## src/rtl/serial_sub_pkg.sv

```systemverilog
// Shared types and constants for the bit-serial subtractor.
package serial_sub_pkg;

    localparam int unsigned SUB_WIDTH_DEFAULT = 8;

    typedef enum logic [1:0] {
        IDLE  = 2'd0,
        SHIFT = 2'd1,
        DONE  = 2'd2
    } sub_state_e;

    // Bit-counter width for an operand of w bits.
    function automatic int unsigned cnt_w(input int unsigned w);
        return $clog2(w);
    endfunction

endpackage

```

## src/rtl/fs_bit_cell.sv

```systemverilog
// Combinational 1-bit full subtractor: d = a - b - bin, with borrow out.
module fs_bit_cell (
    input  logic a,
    input  logic b,
    input  logic bin,
    output logic d,
    output logic bout
);

    always_comb begin
        d    = a ^ b ^ bin;
        bout = (~a & b) | (~(a ^ b) & bin);
    end

endmodule

```

## src/rtl/serial_subtractor.sv

```systemverilog
// Bit-serial subtractor: diff = a - b - bin, one bit per clock LSB-first,
// with a start/done handshake and registered results.
module serial_subtractor
    import serial_sub_pkg::*;
#(
    parameter int unsigned WIDTH = SUB_WIDTH_DEFAULT
) (
    input  logic             clk,
    input  logic             rst_n,
    input  logic             start,
    input  logic [WIDTH-1:0] a,
    input  logic [WIDTH-1:0] b,
    input  logic             bin,
    output logic             busy,
    output logic             done,
    output logic [WIDTH-1:0] diff,
    output logic             bout,
    output logic             ovf
);

    localparam int unsigned CW = cnt_w(WIDTH);
    localparam logic [CW-1:0] LAST_BIT = CW'(WIDTH - 1);

    sub_state_e       state_q, state_d;
    logic [CW-1:0]    cnt_q, cnt_d;
    logic [WIDTH-1:0] a_q, a_d;
    logic [WIDTH-1:0] b_q, b_d;
    logic [WIDTH-1:0] res_q, res_d;
    logic [WIDTH-1:0] diff_q, diff_d;
    logic             br_q, br_d;
    logic             bout_q, bout_d;
    logic             ovf_q, ovf_d;
    logic             amsb_q, amsb_d;
    logic             bmsb_q, bmsb_d;

    logic cell_d;
    logic cell_bo;

    fs_bit_cell u_cell (
        .a    (a_q[0]),
        .b    (b_q[0]),
        .bin  (br_q),
        .d    (cell_d),
        .bout (cell_bo)
    );

    always_comb begin
        state_d = state_q;
        cnt_d   = cnt_q;
        a_d     = a_q;
        b_d     = b_q;
        res_d   = res_q;
        diff_d  = diff_q;
        br_d    = br_q;
        bout_d  = bout_q;
        ovf_d   = ovf_q;
        amsb_d  = amsb_q;
        bmsb_d  = bmsb_q;

        unique case (state_q)
            IDLE: begin
                if (start) begin
                    state_d = SHIFT;
                    cnt_d   = '0;
                    a_d     = a;
                    b_d     = b;
                    br_d    = bin;
                    amsb_d  = a[WIDTH-1];
                    bmsb_d  = b[WIDTH-1];
                end
            end
            SHIFT: begin
                res_d = {cell_d, res_q[WIDTH-1:1]};
                a_d   = a_q >> 1;
                b_d   = b_q >> 1;
                br_d  = cell_bo;
                cnt_d = cnt_q + CW'(1);
                // Last bit: publish the completed result so diff never shows partial shifts.
                if (cnt_q == LAST_BIT) begin
                    state_d = DONE;
                    diff_d  = res_d;
                    bout_d  = cell_bo;
                    ovf_d   = (amsb_q != bmsb_q) && (cell_d != amsb_q);
                end
            end
            DONE: begin
                state_d = IDLE;
            end
            default: begin
                state_d = IDLE;
            end
        endcase
    end

    always_ff @(posedge clk) begin
        if (!rst_n) begin
            state_q <= IDLE;
            cnt_q   <= '0;
            a_q     <= '0;
            b_q     <= '0;
            res_q   <= '0;
            diff_q  <= '0;
            br_q    <= 1'b0;
            bout_q  <= 1'b0;
            ovf_q   <= 1'b0;
            amsb_q  <= 1'b0;
            bmsb_q  <= 1'b0;
        end else begin
            state_q <= state_d;
            cnt_q   <= cnt_d;
            a_q     <= a_d;
            b_q     <= b_d;
            res_q   <= res_d;
            diff_q  <= diff_d;
            br_q    <= br_d;
            bout_q  <= bout_d;
            ovf_q   <= ovf_d;
            amsb_q  <= amsb_d;
            bmsb_q  <= bmsb_d;
        end
    end

    assign busy = (state_q != IDLE);
    assign done = (state_q == DONE);
    assign diff = diff_q;
    assign bout = bout_q;
    assign ovf  = ovf_q;

endmodule

```

## config.mk

```make
export PLATFORM = ihp-sg13g2
export DESIGN_NAME = serial_subtractor
export DESIGN_NICKNAME = d
export VERILOG_FILES = /design/src/rtl/serial_sub_pkg.sv /design/src/rtl/fs_bit_cell.sv /design/src/rtl/serial_subtractor.sv
export SDC_FILE = /design/constraint.sdc
export NUM_CORES = 1
export LEC_CHECK = 0
export ABC_CLOCK_PERIOD_IN_PS = 1400
export BUFFER_PORTS_ARGS = -buffer_cell sg13g2_buf_4
export CORE_ASPECT_RATIO = 1.1
export CORE_MARGIN = 35
export CORE_UTILIZATION = 45
export CTS_CLUSTER_DIAMETER = 100
export DETAILED_ROUTE_END_ITERATION = 8
export PLACE_DENSITY = 0.66
export RECOVER_POWER = 100
export SETUP_SLACK_MARGIN = 0.2
export SLEW_MARGIN = 0
export SYNTH_ARGS = -nofsm -noshare
export SYNTH_HDL_FRONTEND = slang
export SYNTH_SLANG_ARGS = --single-unit
```

## constraint.sdc

```tcl
create_clock -name clk -period 1.4 [get_ports clk]
set_input_delay 0.42 -clock clk [delete_from_list [all_inputs] [get_ports clk]]
set_output_delay 0.42 -clock clk [all_outputs]
set_load 0.03 [all_outputs]
```

==> results.toml, run 1 <==
[grt]
antenna_found_initial = 0
global_route_usage_over_all_layers_pct = 3.32
grt_pass1_wl_um = 10200
gr-total-overflow = 0
grt_max_degree = 9
first_global_vias = 1651

[critical_path]
worst-setup-path-type = "flop to output port"
setup.worst_path.end_class = "output port"
required_time_worst_endpoint_ps = 980
cp_max_fo = 8
worst-endpoint-arrival_ps = 780
critical_path_source_type = "flop"

[placement]
port_bufs = 31
hpwlAfterDp_um = 4870
detailedPlace.worstSlack_ps = 158
place.gp.congestion = 0.482
placement.cell_area_um2 = 4640

[synth]
synth_simple_gate_area_share_pct = 19.3
synth_cell_types = 28
synth_compound_gate_area_share_pct = 11.4
yosys_warnings = 1
netlist_top_cells_area = "sg13g2_dfrbpq_1, sg13g2_mux2_1, sg13g2_a21oi_2, sg13g2_nand2b_2, sg13g2_buf_8"
syn_inst = 206
synth_largest_type_area_fraction_pct = 49.3
mux_share_of_post_synthesis_cell_area_pct = 11.3
synth_area_um2 = 4070
synth_seq_area_share_pct = 49.3
syn_avg_cell_area_um2 = 19.8
synth_seq_cells = 41
dominantRegCellSynth = "sg13g2_dfrbpq_1"
largest_family_of_logic_cells_by_synthesized_area = "simple AND/OR/NAND/NOR gates"
netlist.top_cell.by_area = "sg13g2_dfrbpq_1"
yosys.area_share.xor_xnor_pct = 0.713

[sta]
grt_setup_unrepaired = "false"
clock-skew-final_ps = 1.99
fanout_violations = 0
slew_violations = 0
layout_min_cycle_time_ps = 1200
fin_setup_tns_ps = 0
slew-limit-headroom_pct = 89.7
clock.fmax_ghz = 0.834
final_worst_path_period_share_pct = 85.6
final_critical_path_setup_slack_ps = 202
setup_viol_count_final = 0
worst_pin_slew_ps = 257
final_hold_violating_endpoints = 0

[clocking]
cts.sinks = 41
cts_made_buffers = 9
clk-insertion-delay-late_ps = 220
cts_setup_buffers = 0
root_buffer = "sg13g2_buf_4"
cts_repair_resize_count = 1
clock_tree.htree_level_count = 3
tritoncts_clock_tree = "built"
cts_hold_buf = 0
cts.clk_slew.worst_paths_ps = 40
clock_tree.buffer_depth = 2

[route]
drt_iter0_markers = 57
drt_pre_antenna_iters = 4
detail-route-antenna-nets = 0
via_per_inst = 5.04
num_vias = 1496
average_wire_length_per_cell_after_detail_routing_um = 20.7
post_route_drc_violation_count = 0
finalWirelength_um = 6140

[floorplanning]
die_area_um2 = 27300
dieWidth_um = 161
core_area_um2 = 8530
num_rows = 25
i_o_pin_cnt = 32
start_util_pct = 47.7
num_tap_cells = 0
fp.dieH_um = 170

[final_layout]
fillers = 494
area_overhead_of_the_layout_relative_to_synthesis_pct = 14.0
design_area_final_um2 = 4640
nets = 312
insertedDiodeCount = 0
layout-drive-gt1-share_pct = 20.2

[job]
timing.max_cap.violations = 0

[power_and_ir_drop]
pwr_cell_area_nw_per_um2 = 512
irDropWorstVdd_mv = 3.19
totalPowerFinal_mw = 2.38
leakage_nw = 261

[min_path]
class_of_the_worst_hold_path = "flop to flop"

[run_status]
run_status = "complete, no violations"
## area by class of cell
class,count,area (um^2),area share (%)
repair buffers,48,486,10.5
clock inverters,7,38.1,0.821
flip-flops and latches,41,2010,43.3
tie cells,41,298,6.41
clock buffers,9,131,2.81
inverters,4,23.6,0.508
multi-input cells,147,1660,35.7
## flip-flops by register name, summed over array words and instances, names as in the netlist
| signal | flops |
|---|---|
| cnt_q | 3 |
| diff | 8 |
| bout | 1 |
| amsb_q | 1 |
| a_q | 8 |
| br_q | 1 |
| res_q | 7 |
| b_q | 8 |
| bmsb_q | 1 |
| ovf | 1 |
| state_q | 2 |
## synthesized netlist by cell type, types with 4 or more instances
cell type and instances:
sg13g2_dfrbpq_1 41, sg13g2_mux2_1 22, sg13g2_a21oi_2 20, sg13g2_nand2_1 19, sg13g2_nand2b_1 14, sg13g2_nand2b_2 12
sg13g2_and2_1 11, sg13g2_nand2_2 8, sg13g2_nor2_1 8, sg13g2_buf_8 7, sg13g2_o21ai_1 7, sg13g2_a21oi_1 6
sg13g2_a22oi_1 4
## per-layer routing
layer / track usage [%] / wire length [um] / part of all wire, %
Metal5: 0 / 0 / 0
Metal4: 0 / 29 / 0.47
Metal3: 5.63 / 2790 / 45
Metal2: 7.89 / 3330 / 54
## kinds of logic (layout without fill, tap and decap cells)
logic type / after synthesis / count (layout)
DFF: 41 / 41
xor gates and xnor gates: 2 / 2
muxes: 25 / 25
buffers and inverters: 17 / 68
and+or+nand+nor: 82 / 82
other: 1 / 41
AOI/OAI and AO/OA: 38 / 38
## where the power goes
group          switching [mW]  internal [mW]
Combinational          0.0906          0.114
Clock                   0.270          0.251
Sequential             0.0192           1.63
## through the flow
| stage | hold slack (ps) | utilization (%) | std cells |
|---|---|---|---|
| global route | 315 | 54.4 | 297 |
| global placement | 283 | 54.5 | 281 |
| floorplan | 271 | - | 246 |
| finish | 294 | 54.4 | 297 |
| detailed placement | 289 | 54.5 | 281 |
| CTS | 303 | 56.5 | 297 |
## layout by cell type, fill, tap and decap left out
| cell type | synthesis | routed |
|---|---|---|
| sg13g2_and3_2 | 1 | 1 |
| sg13g2_buf_4 | 1 | 28 |
| sg13g2_or2_2 | 1 | 1 |
| sg13g2_a21o_1 | 1 | 1 |
| sg13g2_nand2b_1 | 14 | 15 |
| sg13g2_buf_1 | 3 | 29 |
| sg13g2_a21oi_1 | 6 | 18 |
| sg13g2_xnor2_1 | 2 | 2 |
| sg13g2_o21ai_1 | 7 | 7 |
| sg13g2_mux2_2 | 3 | 3 |
| sg13g2_tiehi | 1 | 41 |
| sg13g2_or2_1 | 1 | 1 |
| sg13g2_nor2b_1 | 3 | 5 |
| sg13g2_and2_1 | 11 | 11 |
| sg13g2_dfrbpq_1 | 41 | 41 |
| sg13g2_nand2b_2 | 12 | 11 |
| sg13g2_nor2_1 | 8 | 8 |
| sg13g2_mux2_1 | 22 | 22 |
| sg13g2_a21oi_2 | 20 | 8 |
| sg13g2_nand3_1 | 2 | 2 |
| sg13g2_a22oi_1 | 4 | 4 |
| sg13g2_inv_2 | 1 | 1 |
| sg13g2_nand2_2 | 8 | 7 |
| sg13g2_inv_1 | 3 | 10 |
| sg13g2_nand2_1 | 19 | 20 |
## final timing paths
path	slack [ps]	startpoint	cells after the start	end
setup / recovery	200	state_q[1]$_SDFFE_PN0P_	2	busy
hold / removal	290	b_q[5]$_SDFFE_PN0P_	2	b_q[5]$_SDFFE_PN0P_
setup reg to reg	210	cnt_q[0]$_SDFFE_PN0P_	5	diff[7]$_SDFFE_PN0P_
hold reg to reg	290	b_q[5]$_SDFFE_PN0P_	2	b_q[5]$_SDFFE_PN0P_
## worst max-delay path, stage by stage, from the launching register on
cell             delay [ps]
sg13g2_dfrbpq_1         280
sg13g2_or2_2            130
sg13g2_buf_1            150
Power figures use the tool's default switching activity.
==> inputs of run 2 (changes only) <==
--- a/config.mk
+++ b/config.mk
@@ -5,6 +5,7 @@
 export SDC_FILE = /design/constraint.sdc
 export NUM_CORES = 1
 export LEC_CHECK = 0
+export ABC_AREA = 0
 export ABC_CLOCK_PERIOD_IN_PS = 1400
 export BUFFER_PORTS_ARGS = -buffer_cell sg13g2_buf_4
 export CORE_ASPECT_RATIO = 1.1
@@ -14,6 +15,7 @@
 export DETAILED_ROUTE_END_ITERATION = 8
 export PLACE_DENSITY = 0.66
 export RECOVER_POWER = 100
+export REMOVE_ABC_BUFFERS = 1
 export SETUP_SLACK_MARGIN = 0.2
 export SLEW_MARGIN = 0
 export SYNTH_ARGS = -nofsm -noshare
==> run 2 against run 1 <==
Net effect: sequential share of layout area down 1.2 points; final cell count up 2.4%; largest power group unchanged; largest cell class unchanged; sequential cell count unchanged; maximum frequency down 0.28%; final area up 3.0%; routed wire length up 4.8%; highest routed layer unchanged; sequential power about the same.
==> results.toml, run 2 (synthesis gave the netlist of run 1 again) <==
[run_status]
run_status = "complete, no violations"

[critical_path]
worst-setup-path-type = "flop to output port"
setup.worst_path.end_class = "output port"
worstReg2RegStart = "state_q[0]$_SDFFE_PN0P_"
worst-endpoint-arrival_ps = 780
critPathSlowestCell = "sg13g2_dfrbpq_1"
cp_cell_sequence = "buf_1 > or2_2 > buf_1"
timing.reg2reg.setup_slack_ps = 240
rr_worst_depth = 5
cpPeakStageDelay_ps = 180
critical-path-top-cell-by-count = "sg13g2_buf_1"
required_time_worst_endpoint_ps = 980
critical_path.reg2reg.endpoint = "diff[7]$_SDFFE_PN0P_"
critical_path_source_type = "flop"
cp_max_fo = 4

[final_layout]
layout_commonest_cell = "sg13g2_tiehi"
nets = 319
fillers = 489
most-common-layout-cells = "sg13g2_tiehi, sg13g2_dfrbpq_1, sg13g2_buf_1, sg13g2_buf_4, sg13g2_mux2_1"
insertedDiodeCount = 0
area_overhead_of_the_layout_relative_to_synthesis_pct = 17.4
layout-drive-gt1-share_pct = 24.3

[power_and_ir_drop]
clock_network_fraction_of_design_power_pct = 21.8
pwr_cell_area_nw_per_um2 = 500
power_frac_seq_pct = 69.1
irDropWorstVdd_mv = 6.02
internal_power_mw = 2.00
netSwitchingPower_uw = 388
comb_power_share_pct = 9.1
leakage_nw = 255
switching_share_pct = 16.2
totalPowerFinal_mw = 2.39

[floorplanning]
dieWidth_um = 161
num_rows = 25
num_tap_cells = 0
core_area_um2 = 8530
start_util_pct = 47.7
i_o_pin_cnt = 32
fp.dieH_um = 170
die_area_um2 = 27300

[route]
metal3WireLength_um = 2730
num_vias = 1502
finalWirelength_um = 6440
post_route_metal2_wirelength_um = 3680
detail-route-antenna-nets = 0
drt_iter0_markers = 43
dr_wl_metal4_um = 31
average_wire_length_per_cell_after_detail_routing_um = 21.2
post_route_drc_violation_count = 0
drt_pre_antenna_iters = 4
via_per_inst = 4.94

[job]
timing.max_cap.violations = 0

[placement]
place.gp.congestion = 0.479
port_bufs = 31
hpwlAfterDp_um = 5040

[clocking]
clock_tree.buffer_depth = 2
clock_tree.htree_level_count = 3
cts_hold_buf = 0
cts_made_buffers = 9
clk-insertion-delay-late_ps = 220
root_buffer = "sg13g2_buf_4"
cts.sinks = 41
cts.clk_slew.worst_paths_ps = 50
tritoncts_clock_tree = "built"

[grt]
first_global_vias = 1582
gr-total-overflow = 0
grt_pass1_wl_um = 10200
grt_max_degree = 9
global_route_usage_over_all_layers_pct = 3.36
antenna_found_initial = 0

[sta]
fanout_violations = 0
grt_setup_unrepaired = "true"
final_hold_violating_endpoints = 0
final_worst_path_period_share_pct = 85.8
worst_pin_slew_ps = 254
clock.fmax_ghz = 0.832
slew-limit-headroom_pct = 89.9
setup_viol_count_final = 0
clock-skew-final_ps = 5.00
layout_min_cycle_time_ps = 1200
hold-worst-slack_ps = 299
slew_violations = 0

[min_path]
hold_start = "a_q[5]$_SDFFE_PN0P_"
count_of_cells_along_the_worst_hold_path = 2
class_of_the_worst_hold_path = "flop to flop"
endpoint_of_the_worst_hold_timing_path = "a_q[5]$_SDFFE_PN0P_"
-- run 2: cell count changes in the layout (fill, tap and decap cells not counted), moves of 2 or more --
cell,delta
sg13g2_a21oi_1,-6
sg13g2_buf_1,+3
sg13g2_buf_8,+2
sg13g2_a21oi_2,+6
-- run 2: worst max path at each step --
stage,startpoint,to,depth (start not counted)
after floorplan,start,a_q[0]$_SDFFE_PN0P_,3
after global placement,start,a_q[4]$_SDFFE_PN0P_,6
after detailed placement,start,a_q[4]$_SDFFE_PN0P_,6
after CTS,state_q[0]$_SDFFE_PN0P_,done,3
after global routing,state_q[0]$_SDFFE_PN0P_,diff[7]$_SDFFE_PN0P_,5
final,state_q[1]$_SDFFE_PN0P_,busy,3
-- run 2: critical path, delay by kind of cell, from the launching register on --
kind / cells / cell delay, ps
buffers and inverters: 2 / 230
flip-flops: 1 / 180
AND/OR/NAND/NOR: 1 / 140
-- run 2: per-layer routing --
metal / vias up / part of all wire [%] / GRT usage [%]
Metal1: 868 / - / -
Metal3: 10 / 42 / 5.16
Metal2: 624 / 57 / 8.67
Metal5: - / 0 / 0
Metal4: 0 / 0.48 / 0
-- run 2: repair_timing --
| action | in CTS | in global routing |
|---|---|---|
| setup buffers | 0 | 4 |
| pin swaps | 0 | 2 |
| gates resized for setup | 6 | 5 |
| setup endpoints to repair | 2 | 2 |
-- run 2: layout make-up --
| type | instances | area [um^2] | area share [%] |
|---|---|---|---|
| clock inverter | 7 | 38.1 | 0.797 |
| multi-input combinational | 147 | 1700 | 35.6 |
| sequential | 41 | 2010 | 42.0 |
| tie | 41 | 298 | 6.22 |
| clock buffer | 9 | 131 | 2.73 |
| inverter | 4 | 23.6 | 0.493 |
| timing repair buffer | 55 | 579 | 12.1 |
-- run 2: power by group through the flow --
stage	Combinational [mW]	Clock [mW]	Sequential, mW
2_1_floorplan	0.153	0	1.67
3_5_place_dp	0.221	0	1.67
4_1_cts	0.223	0.548	1.65
6_report	0.217	0.522	1.65
3_3_place_gp	0.219	0	1.67
5_1_grt	0.239	0.602	1.65
-- run 2: metrics by stage --
step	worst slack, ps	instances	TNS, ps	utilization, %	area [um^2]
after global placement	168	284	0	54.9	4680
final	198	304	0	56.1	4780
after global routing	124	304	0	56.1	4780
after floorplan	-139	233	-2160	-	4070
after detailed placement	152	284	0	54.9	4680
after CTS	205	300	0	57.2	4880
==> inputs of run 3 (changes only) <==
==> constraint.sdc (replaced) <==
create_clock -name clk -period 1.4 [get_ports clk]
set_input_delay 0.21 -clock clk [delete_from_list [all_inputs] [get_ports clk]]
set_output_delay 0.21 -clock clk [all_outputs]
set_load 0.03 [all_outputs]
==> run 3 against run 2 <==
Net effect: routed wire length decreased by 3.3%; critical path depth is 2 higher; highest routed layer unchanged; clock skew shrank 0.61 ps; via count is 3.7% lower; final area fell by 2.2%; sequential cell count stayed put.
==> results.toml, run 3 (synthesis gave the netlist of run 1 again) <==
[route]
dr_wl_metal4_um = 26
metal3WireLength_um = 2660
detail-route-antenna-nets = 0
num_vias = 1447
drt_pre_antenna_iters = 4
post_route_drc_violation_count = 0
drt_iter0_markers = 44
via_per_inst = 4.84
finalWirelength_um = 6230
post_route_metal2_wirelength_um = 3540
average_wire_length_per_cell_after_detail_routing_um = 20.8

[final_layout]
design_area_final_um2 = 4680
most-common-layout-cells = "sg13g2_dfrbpq_1, sg13g2_tiehi, sg13g2_buf_1, sg13g2_buf_4, sg13g2_mux2_1"
layout-drive-gt1-share_pct = 21.4
fin_util_pct = 54.8
nets = 314
fillers = 494
area_overhead_of_the_layout_relative_to_synthesis_pct = 14.8
insertedDiodeCount = 0

[power_and_ir_drop]
power_frac_seq_pct = 69.4
netSwitchingPower_uw = 380
pwr_cell_area_nw_per_um2 = 509
comb_power_share_pct = 8.7
clock_network_fraction_of_design_power_pct = 21.9
irDropWorstVdd_mv = 4.50
internal_power_mw = 2.00
switching_share_pct = 16.0
leakage_nw = 259

[sta]
final_hold_violating_endpoints = 0
final_worst_path_period_share_pct = 81.6
worst_pin_slew_ps = 235
grt_setup_unrepaired = "false"
hold-worst-slack_ps = 158
clock-skew-final_ps = 4.40
fanout_violations = 0
layout_min_cycle_time_ps = 1140
slew-limit-headroom_pct = 90.6
clock.fmax_ghz = 0.876
setup_viol_count_final = 0
final_critical_path_setup_slack_ps = 258
slew_violations = 0

[floorplanning]
fp.dieH_um = 170
num_tap_cells = 0
num_rows = 25
die_area_um2 = 27300
start_util_pct = 47.7
i_o_pin_cnt = 32
core_area_um2 = 8530
dieWidth_um = 161

[clocking]
cts_made_buffers = 9
clock_tree.buffer_depth = 2
root_buffer = "sg13g2_buf_4"
clock_tree.htree_level_count = 3
cts.sinks = 41
clk-insertion-delay-late_ps = 230
cts.clk_slew.worst_paths_ps = 40
tritoncts_clock_tree = "built"

[run_status]
run_status = "complete, no violations"

[placement]
detailedPlace.worstSlack_ps = 263
hpwlAfterDp_um = 4940
placement.cell_area_um2 = 4650
port_bufs = 31
place.gp.congestion = 0.478

[critical_path]
worst-endpoint-arrival_ps = 1250
rr_worst_depth = 5
critical_path_source_type = "flop"
critical_path.reg2reg.endpoint = "diff[4]$_SDFFE_PN0P_"
setup.worst_path.end_class = "flop"
worst-setup-path-type = "flop to flop"
crit_path_start = "state_q[1]$_SDFFE_PN0P_"
worstReg2RegStart = "state_q[1]$_SDFFE_PN0P_"
cp_max_fo = 8
required_time_worst_endpoint_ps = 1500
timing.reg2reg.setup_slack_ps = 260

[grt]
gr-total-overflow = 0
grt_max_degree = 9
grt_pass1_wl_um = 10100
antenna_found_initial = 0
first_global_vias = 1658
global_route_usage_over_all_layers_pct = 3.29

[min_path]
endpoint_of_the_worst_hold_timing_path = "amsb_q$_SDFFE_PN0P_"
hold_start = "rst_n"
class_of_the_worst_hold_path = "primary input to flop"
count_of_cells_along_the_worst_hold_path = 2

[job]
timing.max_cap.violations = 0
[run 3: worst max-delay path by stage]
stage                                 to  cells past startpoint  slack, ps
floorplan            a_q[0]$_SDFFE_PN0P_                      3        -10
global route        diff[4]$_SDFFE_PN0P_                      5        150
finish              diff[4]$_SDFFE_PN0P_                      5        260
CTS                  a_q[5]$_SDFFE_PN0P_                      5        260
detailed placement   a_q[5]$_SDFFE_PN0P_                      5        260
global placement     a_q[5]$_SDFFE_PN0P_                      5        290
[run 3: critical path, cell delays in order, from the launching register on]
cell	delay, ps
sg13g2_dfrbpq_1	240
sg13g2_nand2b_2	220
sg13g2_nor2b_2	170
sg13g2_buf_1	210
sg13g2_nand2b_1	130
sg13g2_a21oi_2	50
[run 3: through the flow]
stage / instances / power, mW / setup TNS (ps)
finish: 299 / 2.38 / 0
detailed placement: 280 / 1.89 / 0
global route: 299 / 2.47 / 0
floorplan: 233 / 1.82 / -125
global placement: 280 / 1.89 / 0
CTS: 296 / 2.41 / 0
[run 3: layer usage]
layer   share of wire [%]  global-route usage, %
Metal5                  0                      0
Metal4               0.42                      0
Metal3                 43                   5.19
Metal2                 57                   8.33
[run 3: final cells by class]
cell class | instances | area (um^2) | area share [%]
inverter | 4 | 23.6 | 0.504
tie | 41 | 298 | 6.36
multi-input combinational | 147 | 1680 | 35.9
sequential | 41 | 2010 | 43.0
clock buffer | 9 | 131 | 2.79
timing repair buffer | 50 | 501 | 10.7
clock inverter | 7 | 38.1 | 0.815
[run 3: repair_timing]
item                                   4_1_cts  5_1_grt
setup endpoints to repair                    0        3
endpoints found under the hold margin        0        0
setup buffers                                0        3
hold buffers                                 0        0
resized for setup                            0        1
[run 3: power groups by stage]
stage	logic, mW	clock network (mW)	registers, mW
2_1_floorplan	0.153	0	1.67
3_3_place_gp	0.216	0	1.67
3_5_place_dp	0.216	0	1.67
4_1_cts	0.217	0.545	1.65
5_1_grt	0.228	0.591	1.65
6_report	0.206	0.521	1.65
